<file path="src/rtl/mdu_sequencer.sv">
// Iterative RV32M unsigned multiply/divide sequencer. It shares the EX-stage ALU instead of using its own adder.
// Multiply uses shift-add. Divide uses a restoring algorithm with one iteration per cycle.
module mdu_sequencer #(
    parameter int N = 32
) (
    input  logic         clk,
    input  logic         rst_n,
    input  logic         start,
    input  logic [1:0]   op,
    input  logic [N-1:0] rs1,
    input  logic [N-1:0] rs2,
    input  logic         flush,
    output logic [N-1:0] alu_a,
    output logic [N-1:0] alu_b,
    output logic [3:0]   alu_sel,
    input  logic [N-1:0] alu_result,
    input  logic         alu_carry,
    output logic         alu_own,
    output logic         busy,
    output logic         stall,
    output logic         done,
    output logic [N-1:0] result
);

    localparam int CW = (N > 1) ? $clog2(N) : 1;
    localparam logic [3:0] SEL_ADD = 4'b0010;
    localparam logic [3:0] SEL_SUB = 4'b0110;

    typedef enum logic [1:0] {IDLE, MUL_STEP, DIV_STEP, FINISH} state_t;

    state_t         state_q, state_d;
    logic [CW-1:0]  cnt_q, cnt_d;
    logic [1:0]     op_q, op_d;
    logic [N-1:0]   acc_q, acc_d;   // P for multiply, R for divide
    logic [N-1:0]   quo_q, quo_d;   // Q: multiplier/product-low or dividend/quotient
    logic [N-1:0]   opd_q, opd_d;   // M or D
    logic [N-1:0]   res_q, res_d;

    logic           last_step;
    logic           rmsb;
    logic           ok;
    logic [N-1:0]   rs_shift;
    logic [N-1:0]   fin_val;

    always_ff @(posedge clk or negedge rst_n) begin
        if (!rst_n) begin
            state_q <= IDLE;
            cnt_q   <= '0;
            op_q    <= '0;
            acc_q   <= '0;
            quo_q   <= '0;
            opd_q   <= '0;
            res_q   <= '0;
        end else begin
            state_q <= state_d;
            cnt_q   <= cnt_d;
            op_q    <= op_d;
            acc_q   <= acc_d;
            quo_q   <= quo_d;
            opd_q   <= opd_d;
            res_q   <= res_d;
        end
    end

    always_comb begin
        state_d   = state_q;
        cnt_d     = cnt_q;
        op_d      = op_q;
        acc_d     = acc_q;
        quo_d     = quo_q;
        opd_d     = opd_q;
        res_d     = res_q;
        alu_a     = '0;
        alu_b     = '0;
        alu_sel   = SEL_ADD;
        alu_own   = 1'b0;
        stall     = 1'b0;
        done      = 1'b0;
        last_step = (cnt_q == CW'(N - 1));
        // The remainder's top bit acts as a 33rd bit, so the shifted remainder cannot overflow.
        rmsb      = acc_q[N-1];
        rs_shift  = {acc_q[N-2:0], quo_q[N-1]};
        ok        = rmsb | alu_carry;

        case (op_q)
            2'b00:   fin_val = quo_q;
            2'b01:   fin_val = acc_q;
            2'b10:   fin_val = (opd_q == '0) ? '1 : quo_q;
            default: fin_val = (opd_q == '0) ? quo_q : acc_q;
        endcase

        case (state_q)
            IDLE: begin
                if (start && !flush) begin
                    stall = 1'b1;
                    op_d  = op;
                    opd_d = rs2;
                    quo_d = rs1;
                    acc_d = '0;
                    cnt_d = '0;
                    if (!op[1])          state_d = MUL_STEP;
                    else if (rs2 == '0)  state_d = FINISH;
                    else                 state_d = DIV_STEP;
                end
            end
            MUL_STEP: begin
                alu_own = 1'b1;
                stall   = 1'b1;
                alu_a   = acc_q;
                alu_b   = opd_q;
                if (quo_q[0]) {acc_d, quo_d} = {alu_carry, alu_result, quo_q[N-1:1]};
                else          {acc_d, quo_d} = {1'b0, acc_q, quo_q[N-1:1]};
                cnt_d = cnt_q + 1'b1;
                if (last_step) state_d = FINISH;
            end
            DIV_STEP: begin
                alu_own = 1'b1;
                stall   = 1'b1;
                alu_a   = rs_shift;
                alu_b   = opd_q;
                alu_sel = SEL_SUB;
                acc_d   = ok ? alu_result : rs_shift;
                quo_d   = {quo_q[N-2:0], ok};
                cnt_d   = cnt_q + 1'b1;
                if (last_step) state_d = FINISH;
            end
            default: begin
                done    = 1'b1;
                res_d   = fin_val;
                state_d = IDLE;
            end
        endcase

        if (flush) state_d = IDLE;
    end

    assign busy   = (state_q != IDLE);
    assign result = (state_q == FINISH) ? fin_val : res_q;

endmodule

</file>
<file path="config.mk">
export PLATFORM = ihp-sg13g2
export DESIGN_NAME = mdu_sequencer
export DESIGN_NICKNAME = d
export VERILOG_FILES = /design/src/rtl/mdu_sequencer.sv
export SDC_FILE = /design/constraint.sdc
export NUM_CORES = 1
export LEC_CHECK = 0
export ABC_CLOCK_PERIOD_IN_PS = 1800
export BUFFER_PORTS_ARGS = -buffer_cell sg13g2_buf_2
export CAP_MARGIN = 20
export CORE_MARGIN = 35
export CORE_UTILIZATION = 55
export CTS_CLUSTER_SIZE = 4
export DETAILED_ROUTE_END_ITERATION = 7
export PLACE_DENSITY = 0.9
export RECOVER_POWER = 50
export SLEW_MARGIN = 20
export SYNTH_ARGS = -nofsm -noshare
export SYNTH_HDL_FRONTEND = slang
export SYNTH_SLANG_ARGS = --single-unit
</file>
<file path="constraint.sdc">
create_clock -name clk -period 1.8 [get_ports clk]
set_clock_uncertainty 0.05 [all_clocks]
set_input_delay 0.09 -clock clk [delete_from_list [all_inputs] [get_ports clk]]
set_output_delay 0.09 -clock clk [all_outputs]
set_load 0.05 [all_outputs]
</file>
<file path="ihp-sg13g2_excerpts/config.mk">
# Excerpt of ihp-sg13g2/config.mk
# A value set with ?= is a default, which the design's own settings replace.
export DONT_USE_CELLS += \
sg13g2_lgcp_1 \
sg13g2_sighold \
sg13g2_slgcp_1 \
sg13g2_dfrbp_2
export CORE_MARGIN ?= 17.5
export PLACE_DENSITY ?= 0.65
export MIN_ROUTING_LAYER    ?= Metal2
export MAX_ROUTING_LAYER    ?= Metal5
</file>
<file path="ihp-sg13g2_excerpts/tech.lef">
# Excerpt of ihp-sg13g2/lef/sg13g2_tech.lef
LAYER Metal1
  TYPE ROUTING ;
  DIRECTION HORIZONTAL ;
  PITCH 0.42 ;
  WIDTH 0.16 ;
END Metal1
LAYER Metal2
  TYPE ROUTING ;
  DIRECTION VERTICAL ;
  PITCH 0.48 ;
  WIDTH 0.20 ;
END Metal2
LAYER Metal3
  TYPE ROUTING ;
  DIRECTION HORIZONTAL ;
  PITCH 0.42 ;
  WIDTH 0.20 ;
END Metal3
LAYER Metal4
  TYPE ROUTING ;
  DIRECTION VERTICAL ;
  PITCH 0.48 ;
  WIDTH 0.20 ;
END Metal4
LAYER Metal5
  TYPE ROUTING ;
  DIRECTION HORIZONTAL ;
  PITCH 0.42 ;
  WIDTH 0.20 ;
END Metal5
# Excerpt of ihp-sg13g2/lef/sg13g2_stdcell.lef
SITE CoreSite
  CLASS CORE ;
  SIZE 0.48 BY 3.78 ;
END CoreSite
</file>
<file path="ihp-sg13g2_excerpts/setRC.tcl">
# Excerpt of ihp-sg13g2/setRC.tcl
# Resistance in kohm and capacitance in pF, per um of wire. Final timing uses extracted values instead.
set_layer_rc -layer Metal2 -resistance 2.53519E-03 -capacitance 1.69121E-04
set_layer_rc -layer Metal3 -resistance 1.54329E-03 -capacitance 1.82832E-04
set_layer_rc -layer Metal4 -resistance 6.31424E-04 -capacitance 1.66454E-04
set_layer_rc -layer Metal5 -resistance 6.84051E-04 -capacitance 8.57431E-05
set_wire_rc -signal -resistance 2.07259E-03 -capacitance 1.73072E-04
set_wire_rc -clock -resistance 2.48603E-03 -capacitance 1.44812E-04
</file>
<file path="ihp-sg13g2_excerpts/cells.lib">
/* Excerpt of the cell library that the flow read, with its values unchanged. Cells: for some kinds
   of gate, the type with the most instances after synthesis of the first run. It also covers part
   of the worst setup path after layout of the first run. Delay tables are given for some arcs of
   that path, cut to the rows and columns near its slews and loads. Where several tables fit an
   arc's edges, the slowest sets its delay; tables that set no delay on this path are left out.
   Other cells, attributes and tables are omitted. */
/* ihp-sg13g2/lib/sg13g2_stdcell_typ_1p20V_25C.lib */
library (sg13g2_stdcell_typ_1p20V_25C) {
  delay_model : table_lookup;
  capacitive_load_unit (1,pf);
  leakage_power_unit : "1pW";
  time_unit : "1ns";
  voltage_unit : "1V";
  input_threshold_pct_fall : 50;
  input_threshold_pct_rise : 50;
  nom_temperature : 25;
  nom_voltage : 1.2;
  output_threshold_pct_fall : 50;
  output_threshold_pct_rise : 50;
  slew_lower_threshold_pct_fall : 20;
  slew_lower_threshold_pct_rise : 20;
  slew_upper_threshold_pct_fall : 80;
  slew_upper_threshold_pct_rise : 80;
  operating_conditions (sg13g2_stdcell_typ_1p20V_25C) {
    process : 1;
    temperature : 25;
    voltage : 1.2;
  }
  lu_table_template (TIMING_DELAY_7x7ds1) {
    variable_1 : input_net_transition;
    variable_2 : total_output_net_capacitance;
  }
  cell (sg13g2_a21oi_1) {
    area : 9.072;
    cell_leakage_power : 114.477;
    pin (Y) {
      direction : "output";
      function : "!((A1*A2)+B1)";
    }
    pin (A1) {
      direction : "input";
      capacitance : 0.00301392;
    }
    pin (A2) {
      direction : "input";
      capacitance : 0.00304949;
    }
    pin (B1) {
      direction : "input";
      capacitance : 0.00287829;
    }
  }
  cell (sg13g2_a221oi_1) {
    area : 14.5152;
    pin (Y) {
      direction : "output";
      function : "!((A1*A2)+(B1*B2)+C1)";
      timing () {
        related_pin : "B1";
        timing_sense : negative_unate;
        timing_type : combinational;
        when : "(A1 * !A2 * B2 * !C1)";
        cell_rise (TIMING_DELAY_7x7ds1) {
          index_1 ("0.0186, 0.0966");
          index_2 ("0.001, 0.0234");
          values ( \
            "0.0954356, 0.296232", \
            "0.122105, 0.32595" \
          );
        }
      }
    }
    pin (A1) {
      direction : "input";
      capacitance : 0.00296655;
    }
    pin (A2) {
      direction : "input";
      capacitance : 0.00300247;
    }
    pin (B1) {
      direction : "input";
      capacitance : 0.00292453;
    }
    pin (B2) {
      direction : "input";
      capacitance : 0.00302059;
    }
    pin (C1) {
      direction : "input";
      capacitance : 0.0028559;
    }
  }
  cell (sg13g2_buf_4) {
    area : 14.5152;
    pin (X) {
      direction : "output";
      function : "A";
      timing () {
        related_pin : "A";
        timing_sense : positive_unate;
        timing_type : combinational;
        cell_rise (TIMING_DELAY_7x7ds1) {
          index_1 ("0.0966, 0.174, 0.3294");
          index_2 ("0.001, 0.0936");
          values ( \
            "0.112562, 0.189354", \
            "0.142069, 0.221334", \
            "0.186016, 0.270647" \
          );
        }
      }
    }
    pin (A) {
      direction : "input";
      capacitance : 0.00370215;
    }
  }
  cell (sg13g2_dfrbpq_1) {
    area : 48.9888;
    cell_leakage_power : 510.516;
    pin (Q) {
      direction : "output";
      function : "IQ";
      timing () {
        related_pin : "CLK";
        timing_sense : non_unate;
        timing_type : rising_edge;
        cell_fall (TIMING_DELAY_7x7ds1) {
          index_1 ("0.0186, 0.0966");
          index_2 ("0.0234, 0.039, 0.0648");
          values ( \
            "0.209118, 0.243731, 0.300859", \
            "0.246853, 0.281603, 0.338701" \
          );
        }
      }
    }
    pin (CLK) {
      direction : "input";
      capacitance : 0.00276968;
    }
    pin (D) {
      direction : "input";
      capacitance : 0.00141962;
    }
    pin (RESET_B) {
      direction : "input";
      capacitance : 0.00508666;
    }
    ff (IQ,IQN) {
      clear : "RESET_B'";
      clocked_on : "CLK";
      next_state : "D";
    }
  }
  cell (sg13g2_mux2_2) {
    area : 19.9584;
    pin (X) {
      direction : "output";
      function : "(!S*A0)+(S*A1)";
      timing () {
        related_pin : "S";
        timing_sense : negative_unate;
        timing_type : combinational;
        when : "(A0 * !A1)";
        cell_fall (TIMING_DELAY_7x7ds1) {
          index_1 ("0.0966, 0.174");
          index_2 ("0.001, 0.0468, 0.078");
          values ( \
            "0.193317, 0.272163, 0.310003", \
            "0.214624, 0.293276, 0.331283" \
          );
        }
      }
    }
    pin (A0) {
      direction : "input";
      capacitance : 0.00277208;
    }
    pin (A1) {
      direction : "input";
      capacitance : 0.00287527;
    }
    pin (S) {
      direction : "input";
      capacitance : 0.00504218;
    }
  }
  cell (sg13g2_nand4_1) {
    area : 10.8864;
    pin (Y) {
      direction : "output";
      function : "!(A*B*C*D)";
      timing () {
        related_pin : "A";
        timing_sense : negative_unate;
        timing_type : combinational;
        cell_fall (TIMING_DELAY_7x7ds1) {
          index_1 ("0.0966, 0.174");
          index_2 ("0.001, 0.0234, 0.039");
          values ( \
            "0.0832838, 0.269501, 0.392465", \
            "0.101703, 0.302745, 0.426483" \
          );
        }
      }
    }
    pin (A) {
      direction : "input";
      capacitance : 0.00287103;
    }
    pin (B) {
      direction : "input";
      capacitance : 0.00301034;
    }
    pin (C) {
      direction : "input";
      capacitance : 0.00302907;
    }
    pin (D) {
      direction : "input";
      capacitance : 0.00299934;
    }
  }
  cell (sg13g2_nor2_1) {
    area : 7.2576;
    cell_leakage_power : 82.9235;
    pin (Y) {
      direction : "output";
      function : "!(A+B)";
    }
    pin (A) {
      direction : "input";
      capacitance : 0.00304068;
    }
    pin (B) {
      direction : "input";
      capacitance : 0.00291906;
    }
  }
}
</file>
* Cells and area after synthesis of the first run, for the excerpt's cell types
** Cells by type
- dfrbpq_1 :: count 137, area of all instances 6711.5 um^2
- nor2_1 :: count 136, area of all instances 987.0 um^2
- a21oi_1 :: count 99, area of all instances 898.1 um^2
- a221oi_1 :: count 65, area of all instances 943.5 um^2
- nand4_1 :: count 7, area of all instances 76.2 um^2
- buf_4 :: count 5, area of all instances 72.6 um^2
- mux2_2 :: count 1, area of all instances 20.0 um^2
- types not in the excerpt (31) :: count 463, area of all instances 5275.7 um^2
- all cells :: count 913, area of all instances 14984.5 um^2

* Slew, load and delay along the final worst setup path of the first run
Loads are pin plus wire capacitance. Wire resistance can move a delay away from a plain table lookup.
** Start of the path
- Kind :: flip-flop to output port
- Launch clock arrival :: 0.3693 ns
** Arc by arc
- dfrbpq_1 :: pins CLK -> Q, edges rise -> fall, input wire delay 0.0000 ns, slew at the input 0.0280 ns, load 0.0414 pF, cell delay 0.2527 ns
- nor4_2 :: pins C -> Y, edges fall -> rise, input wire delay 0.0018 ns, slew at the input 0.1319 ns, load 0.0108 pF, cell delay 0.1828 ns
- nand4_1 :: pins A -> Y, edges rise -> fall, input wire delay 0.0002 ns, slew at the input 0.1559 ns, load 0.0084 pF, cell delay 0.1629 ns
- nor3_2 :: pins C -> Y, edges fall -> rise, input wire delay 0.0001 ns, slew at the input 0.1402 ns, load 0.0162 pF, cell delay 0.1515 ns
- mux2_2 :: pins S -> X, edges rise -> fall, input wire delay 0.0004 ns, slew at the input 0.1453 ns, load 0.0636 pF, cell delay 0.3050 ns
- buf_8 :: pins A -> X, edges fall -> fall, input wire delay 0.0015 ns, slew at the input 0.1227 ns, load 0.0134 pF, cell delay 0.1130 ns
- buf_8 :: pins A -> X, edges fall -> fall, input wire delay 0.0001 ns, slew at the input 0.0246 ns, load 0.0078 pF, cell delay 0.0683 ns
- a221oi_1 :: pins B1 -> Y, edges fall -> rise, input wire delay 0.0001 ns, slew at the input 0.0188 ns, load 0.0139 pF, cell delay 0.2112 ns
- buf_4 :: pins A -> X, edges rise -> rise, input wire delay 0.0002 ns, slew at the input 0.2322 ns, load 0.0616 pF, cell delay 0.2096 ns
** End of the path
- Arrival time :: 2.0340 ns
- Required time :: 1.6600 ns
- Path slack :: -0.3740 ns

==> metrics.txt, run 1 <==
register area share after synthesis=44.79%; via count=10025; pin count of the biggest net entering global routing=17; Site Rows=42; crit start category=flip-flop; worst endpoint required time=1.66 ns; Initial Utilization=57.34%; Worst Hold Class=primary input to flip-flop; Detailed Route WL=56830 um; Metal4 wire len=7762 um; Clock Sinks=137; HPWL after DPL=33710 um; post-place setup slack=0.06571 ns; failing checks=max-fanout violations, negative setup slack; Final Hold Viols=0; Routed Metal3 length=22060 um; most frequent cell on the critical path=buf_8; commonest non-fill, non-tap cell in the layout=buf_2; Ys Warns=1; Die Y=approximately 240 um; Synth Instances=about 910; mux cell area share after synthesis=8.125%; CTS root buf=buf_8; Max-cap violations=0; critical path endpoint category=output port; antenna violations before repair=0; Total GRT Usage=12.77%; flops & latches, synth=137; final core area utilization=around 80%; drt first pass iters=4; Starting DRT DRC Count=1116; CTS tree=done; status=finished, violations left; share of the synthesized area in the top cell type=44.79%; xor and xnor area share after synthesis=0%; Clock Path Buffers=3; Core Area=between 20000 and 30000 sq um; Synth Area per Inst=16.42 sq um; commonest non-fill, non-tap cells in the layout=buf_2 (198), buf_1 (138), nor2_1 (136); R2R cell count=8; Final setup viols=47; critical path type=flip-flop to output port; DR top layer=Metal5; Synth Flop Type=dfrbpq_1; Num CTS Buffers=49; full die area=55260 sq um; max incr delay on CP=0.31 ns; Metal2 Wirelength=26720 um; reg-to-reg endpoint=acc_q[27]; crit path max fanout=6; share of layout cells above drive strength 1=23.50%; Final nets=1448; max-fanout violation count=1; Worst Tran Pin Value=0.3514 ns; Yosys cell types=38; antenna viol nets, final=0; Avg Vias per Cell=7.409; total leakage power=0.5754 uW; Worst R2R Setup Slack=-0.22 ns; Area Growth Syn to Fin=36.26%; Worst Hold Launch=alu_result[0]; CTS H-Tree Depth=5; clk slew on worst S/H paths=0.03 ns; Peak VDD IR=between 7 and 8 mV; Rel. slew slack=85.98%; die width=235.1 um; RSZ-0062 raised after global routing=true; synth top area cells=dfrbpq_1 (45%), mux2_1 (8.0%), nor2_1 (6.6%), a221oi_1 (6.3%), a21oi_1 (6.0%); worst path cell trace=nor4_2 -> nand4_1 -> nor3_2 -> mux2_2 -> buf_8 -> buf_8 -> a221oi_1 -> buf_4; Ant. Diodes=0; worst skew pair latency=roughly 0.38 ns; simple-gate share of the synthesized area=14.59%; fin. max-slew vios=0; min cycle time layout=2.174 ns; Tap Cells=0; port bufs=203; cell accounting for the most synthesized area=dfrbpq_1; cell count of the worst hold path=4; Peak Freq=0.4600 GHz; vias in the first global route=9358; post-route clock period utilization=120.8%; P per Cell Area=670.2 nW/um^2; first-pass GRT wire length=78320 um; routability cong.=roughly 0.59; Worst Hold End=quo_q[31]; crit path DAT=2.03 ns; total grt overflow=0; main combinational cell family by area after synthesis=compound AO/OA/AOI/OAI gates; io pins=approximately 210; # DRC=0; FF-to-FF Start=state_q[0]; Compound-Gate Fraction of Synth Area=19.28%; routed len/inst=42.00 um; critical path's slowest cell=mux2_2; PnR worst setup slack=-0.3740 ns; Syn Std Cell Area=14990 sq um
registers in the layout, indices dropped and copies added (netlist names):
| signal | flops |
|---|---|
| acc_q | 32 |
| cnt_q | 5 |
| op_q | 2 |
| opd_q | 32 |
| quo_q | 32 |
| res_q | 32 |
| state_q | 2 |
cell usage after synthesis (2+ instances only):
cell type and number:
inv_1 68, a21oi_1 99, nand2b_1 4, nor4_1 20, buf_2 18, buf_8 24, nor4_2 2, a221oi_1 65
and2_1 65, nor2b_1 2, buf_1 51, nand4_1 7, mux2_1 66, buf_16 7, dlygate4sd2_1 4, o21ai_1 36
nand3_1 2, dfrbpq_1 137, nand2_2 2, a22oi_1 64, or2_1 2, buf_4 5, nand2_1 11, nor2_1 136
inv_2 3
power by group:
| part | internal (uW) | total, uW | switching [uW] |
|---|---|---|---|
| clock network | 2660 | 3930 | 1280 |
| registers | 5340 | 5940 | 604 |
| logic | 1470 | 3810 | 2330 |
| total | 9470 | 13700 | 4220 |
metal layers:
layer	global-route usage [%]	up-vias
Metal1	-	4210
Metal2	32.52	4827
Metal3	17.41	962
Metal4	2.872	26
Metal5	0.1441	-
cells by family (layout without fill, tap and decap cells):
group                  after synthesis  after routing
AOI/OAI and AO/OA                  266            266
other                                2              3
DFF                                137            137
and+or+nand+nor                    259            259
buffers and inverters              182            621
muxes                               67             67
worst max path at each step:
| stage | startpoint | end | slack [ns] | cells past startpoint |
|---|---|---|---|---|
| after floorplan | opd_q[31] | res_q[10] | -0.05 | 7 |
| after global placement | opd_q[22] | result[31] | 0.16 | 7 |
| after detailed placement | opd_q[29] | result[31] | 0.07 | 7 |
| after CTS | opd_q[22] | result[20] | -0.22 | 7 |
| after global routing | opd_q[19] | result[30] | -0.45 | 8 |
| final | opd_q[19] | result[30] | -0.37 | 8 |
critical path, delay by kind of cell, from the launching register on:
family | cells | cell delay, ns
AO/OA/AOI/OAI | 1 | 0.21
buffers and inverters | 3 | 0.39
flip-flops | 1 | 0.25
multiplexers | 1 | 0.31
AND/OR/NAND/NOR | 3 | 0.49
cell type report:
type                       instances  area (sq um)
multi-input combinational        592          6372
clock inverter                     9         48.99
timing repair buffer             490          5327
clock buffer                      50          1511
tie                                3         21.77
sequential                       137          6739
inverter                          72         401.0
fill                             920          5717
stage by stage:
step           hold slack [ns]  TNS, ns  power (uW)  area [sq um]  instances
2_1_floorplan          0.09272   -1.448        8009         15010        914
3_3_place_gp            0.1819        0        8750         16280       1137
3_5_place_dp            0.1905        0        8861         16280       1137
4_1_cts                0.09195   -6.062       13140         20210       1342
5_1_grt                 0.1246   -15.51       14030         20420       1353
6_report                0.1323   -12.09       13690         20420       1353
repair_timing:
action                                  in CTS  in global routing
hold buffers                               118                  0
gates resized for setup                     43                 36
setup buffers                               28                 19
endpoints found under the setup margin      68                 98
pin swaps                                   13                 22
endpoints found under the hold margin      102                  0
Note: power is estimated with default switching activity, not from simulation.
==> inputs of run 2 (changes only) <==
Settings changed: GPL_TIMING_DRIVEN set to 0.
==> run 2 against run 1 <==
Against the previous run: core utilization increased by 7.6 points; register-to-register slack lost 0.24 ns; non-clock buffer count up 95; largest cell class is now non-clock buffers; worst hold slack improved by 0.088 ns; critical path depth increased by 7; the flow still finishes with violations (max-fanout violations, negative setup slack); fmax fell by 3.9%; clock power is 2% higher.
==> metrics.txt, run 2 (same netlist as run 1, synthesis figures left out) <==
R2R cell count=15; Ant. Diodes=0; CTS root buf=buf_8; Initial Utilization=about 57%; Peak Freq=0.4419 GHz; Worst Hold End=quo_q[31]; antenna violations before repair=0; RSZ-0062 raised after global routing=true; Final Hold Viols=0; Worst Hold Class=primary input to flip-flop; Site Rows=42; Routed Metal3 length=~25000 um; HPWL after DPL=35940 um; post-place setup slack=-0.09766 ns; Num CTS Buffers=49; CTS tree=done; first-pass GRT wire length=about 86000 um; max-fanout violation count=1; clk slew on worst S/H paths=0.03 ns; pin count of the biggest net entering global routing=17; Area Growth Syn to Fin=49.56%; FF-to-FF Start=opd_q[16]; Final nets=between 1500 and 2000; crit path DAT=2.48 ns; Metal4 wire len=12930 um; routed len/inst=46.09 um; fin. max-slew vios=0; port bufs=approximately 200; Worst Tran Pin Value=0.3161 ns; status=finished, violations left; commonest non-fill, non-tap cells in the layout=buf_2 (186), buf_1 (172), nor2_1 (136); failing checks=max-fanout violations, negative setup slack; Starting DRT DRC Count=1521; crit start category=flip-flop; worst path cell trace=nor4_1 -> nand4_1 -> or4_1 -> buf_8 -> buf_16 -> buf_16 -> a221oi_1 -> buf_1 -> buf_1 -> buf_1 -> buf_1 -> buf_1 -> buf_1 -> buf_1 -> buf_2; worst endpoint required time=2.01 ns; Tap Cells=0; Die Y=235.1 um; worst hold slack=roughly 0.22 ns; P per Cell Area=650.8 nW/um^2; via count=11180; critical path type=flip-flop to flip-flop; reg-to-reg endpoint=res_q[10]; min cycle time layout=roughly 2.3 ns; CTS H-Tree Depth=5; Clock Path Buffers=3; share of layout cells above drive strength 1=26.59%; die width=approximately 240 um; full die area=approximately 55000 sq um; PnR worst setup slack=-0.4628 ns; worst skew pair latency=0.38 ns; Max-cap violations=0; DR top layer=Metal5; io pins=~210; Final setup viols=112; vias in the first global route=10075; Worst Hold Launch=alu_result[0]; routability cong.=0.5920; Worst R2R Setup Slack=-0.46 ns; drt first pass iters=5; max incr delay on CP=0.26 ns; critical path endpoint category=flip-flop; Metal2 Wirelength=28250 um; commonest non-fill, non-tap cell in the layout=buf_2; total grt overflow=0; Detailed Route WL=66740 um; Total GRT Usage=14.01%; crit path max fanout=8; antenna viol nets, final=0; Clock Sinks=137; cell count of the worst hold path=4; Avg Vias per Cell=between 7 and 8; Fill cells=687; Peak VDD IR=14.13 mV; # DRC=0; critical path's slowest cell=nor4_1; total leakage power=0.5237 uW; post-route clock period utilization=125.7%; Rel. slew slack=between 80 and 90%; Setup TNS=-18.83 ns; Core Area=26140 sq um; final core area utilization=85.76%; most frequent cell on the critical path=buf_1
## run 2: cell count changes in the layout (fill, tap and decap cells not counted), sizes merged
cell / before / now
dlygate4sd1: 0 / 1
dlygate4sd3: 118 / 116
dlygate4sd2: 0 / 4
buf: 422 / 514
## run 2: metal layers
metal	vias to the layer above	global-route usage [%]
Metal3	1459	19.37
Metal5	-	0
Metal4	58	3.378
Metal2	5270	35.33
Metal1	4393	-
## run 2: repair_timing
action                                 CTS  global route
setup buffers                           56            35
cloned                                   0             0
setup endpoints to repair               98           118
hold buffers                           116             0
pin swaps                               30            37
endpoints found under the hold margin  102             0
gates resized for setup                 95            93
## run 2: power by group
group          internal, uW  switching (uW)  total, uW
registers              5350             476       5820
clock network          2660            1340       4000
logic                  1910            2860       4770
## run 2: layout make-up
class | instances | area [sq um] | share of cell area [%]
clock buffers | 50 | 1511 | 6.743
clock inverters | 9 | 48.99 | 0.2186
multi-input cells | 592 | 6374 | 28.44
inverters | 72 | 404.6 | 1.805
plain buffers | 109 | 1564 | 6.977
repair buffers | 476 | 5739 | 25.60
flip-flops and latches | 137 | 6751 | 30.12
tie cells | 3 | 21.77 | 0.09713
## run 2: stage by stage
| step | instance area [sq um] | power (uW) | instances |
|---|---|---|---|
| final | 22420 | 14590 | 1448 |
| after global routing | 22420 | 14900 | 1448 |
| after CTS | 21860 | 13760 | 1437 |
| after detailed placement | 17500 | 9247 | 1207 |
| after global placement | 16850 | 9061 | 1117 |
| after floorplan | 15010 | 8009 | 914 |
## run 2: worst max-delay path by stage
stage / to / start / depth (start not counted) / slack (ns)
3_5_place_dp: alu_b[28] / state_q[0] / 11 / -0.1
4_1_cts: result[15] / opd_q[21] / 9 / -0.33
3_3_place_gp: acc_q[21] / rst_n / 1 / -0.27
6_report: res_q[10] / opd_q[16] / 15 / -0.46
2_1_floorplan: res_q[10] / opd_q[31] / 7 / -0.05
5_1_grt: res_q[10] / opd_q[16] / 15 / -0.55
## run 2: critical path, delay by kind of cell, from the launching register on
| kind | cells | cell delay [ns] |
|---|---|---|
| compound gates | 1 | 0.19 |
| buf+inv | 11 | 0.95 |
| flops | 1 | 0.23 |
| simple gates | 3 | 0.73 |
==> inputs of run 3 (changes only) <==
Settings changed: ABC_CLOCK_PERIOD_IN_PS 1800 to 2710, CAP_MARGIN 20 to 25, CORE_UTILIZATION 55 to 45, PLACE_DENSITY 0.9 to 0.77.
Clock period 1.8 ns to 2.71 ns, I/O delays scaled along.
==> run 3 against run 2 <==
Against the previous run: the run ends with max-fanout violations unresolved; via count down 20%; non-clock buffer count down 76; clock power down 37%; core utilization down 22 points; first-iteration DRC count down 59%; cell area down 7.8%; total power down 40%; die area up 15%; critical path depth down 5; worst hold slack worse by 0.13 ns; critical path type is now flip-flop to output port; critical endpoint is now alu_a[13]; largest cell class is now registers.
==> metrics.txt, run 3 (same netlist as run 1, synthesis figures left out) <==
Clock Sinks=137; fin. max-slew vios=0; Worst Hold Class=primary input to asynchronous set/reset pin; HPWL after DPL=about 36000 um; Final setup viols=0; critical path endpoint category=output port; Post CTS Setup Buffer Count=0; reg-to-reg endpoint=acc_q[15]; first-pass GRT wire length=70020 um; Total GRT Usage=under 10%; antenna violations before repair=0; FF-to-FF Start=state_q[1]; crit start category=flip-flop; Site Rows=47; share of layout cells above drive strength 1=21.66%; most frequent cell on the critical path=buf_1; status=finished, violations left; Max-cap violations=0; drt first pass iters=5; total grt overflow=0; antenna viol nets, final=0; pin count of the biggest net entering global routing=17; Final Instance Area=20680 sq um; total leakage power=0.9320 uW; full die area=63750 sq um; Worst Tran Pin Value=0.3352 ns; Initial Utilization=between 40 and 50%; Setup TNS=0 ns; Rel. slew slack=just under 90%; max incr delay on CP=0.26 ns; worst endpoint required time=2.52 ns; RSZ-0062 raised after global routing=false; crit path max fanout=8; # DRC=0; critical path's slowest cell=buf_1; die width=252.5 um; vias in the first global route=9017; commonest non-fill, non-tap cells in the layout=buf_2 (210), buf_1 (158), dfrbpq_1 (137); CTS H-Tree Depth=5; clk slew on worst S/H paths=0.03 ns; Die Y=between 200 and 300 um; Core Area=between 30000 and 40000 sq um; Post-DP Area=17480 sq um; R2R cell count=10; Final Hold Viols=0; worst path cell trace=buf_1 -> buf_1 -> nor2b_1 -> buf_1 -> buf_1 -> buf_2 -> buf_1 -> a22oi_1 -> inv_1 -> buf_2; Ant. Diodes=0; CTS root buf=buf_8; Avg Vias per Cell=6.495; post-route clock period utilization=88.93%; min cycle time layout=2.410 ns; max-fanout violation count=1; Starting DRT DRC Count=626; Worst R2R Setup Slack=0.71 ns; Area Growth Syn to Fin=37.97%; port bufs=203; CTS tree=done; crit path DAT=2.22 ns; P per Cell Area=423.5 nW/um^2; Num CTS Buffers=49; worst skew pair latency=approximately 0.38 ns; Final nets=1467; Tap Cells=0; critical path type=flip-flop to output port; Clock Path Buffers=3; io pins=207; routability cong.=0.5918; Detailed Route WL=roughly 48000 um; Fill cells=1550; via count=roughly 8900; commonest non-fill, non-tap cell in the layout=buf_2; Peak Freq=0.4149 GHz; failing checks=max-fanout violations; Peak VDD IR=5.489 mV; routed len/inst=between 30 and 40 um
[run 3: worst max path at each step]
stage / startpoint / endpoint / slack, ns / cells after the start
floorplan: opd_q[6] / res_q[10] / 0.83 / 7
global placement: rst_n / res_q[26] / 0.57 / 1
detailed placement: opd_q[22] / result[11] / 0.79 / 9
CTS: opd_q[22] / result[17] / 0.38 / 9
global route: state_q[1] / alu_a[13] / 0.11 / 10
finish: state_q[1] / alu_a[13] / 0.30 / 10
[run 3: area by class of cell]
cell class | count | area [sq um] | share of cell area, %
Clock inverter | 9 | 48.99 | 0.2369
Timing Repair Buffer | 399 | 4229 | 20.45
Buffer | 110 | 1479 | 7.152
Clock buffer | 49 | 1504 | 7.274
Sequential cell | 137 | 6711 | 32.46
Inverter | 72 | 402.8 | 1.948
Multi-Input combinational cell | 592 | 6280 | 30.37
Tie cell | 3 | 21.77 | 0.1053
[run 3: repair_timing]
action	4_1_cts	5_1_grt
endpoints found under the setup margin	0	0
resized for setup	0	0
hold buffers	106	1
endpoints found under the hold margin	101	1
[run 3: stage by stage]
stage / power [uW] / std cells / setup slack (ns) / utilization, % / hold WS (ns)
6_report: 8756 / 1371 / 0.3000 / 63.81 / 0.09403
5_1_grt: 9072 / 1371 / 0.1058 / 63.81 / 0.09877
4_1_cts: 8747 / 1370 / 0.3782 / 64.08 / 0.009618
3_5_place_dp: 6114 / 1206 / 0.7863 / 53.95 / 0.2311
3_3_place_gp: 6020 / 1117 / 0.5697 / 51.95 / 0.2262
2_1_floorplan: 5316 / 914 / 0.8294 / - / 0.1382
[run 3: critical path: cells and delay by family, from the launching register on]
family | cells | cell delay, ns
compound gates | 1 | 0.12
buf+inv | 8 | 1.33
flops | 1 | 0.21
simple gates | 1 | 0.19
[run 3: routing by layer]
metal / track usage, % / vias to the layer above / wire length [um]
Metal4: 0.4695 / 14 / 2703
Metal1: - / 4235 / -
Metal5: 0 / - / 66
Metal2: 23.46 / 4226 / 23860
Metal3: 15.38 / 430 / 21370
[run 3: report_power, final]
group	internal, uW	total [uW]	switching [uW]
registers	3530	3770	235
clock network	1760	2530	769
logic	933	2460	1530
total	6220	8760	2530
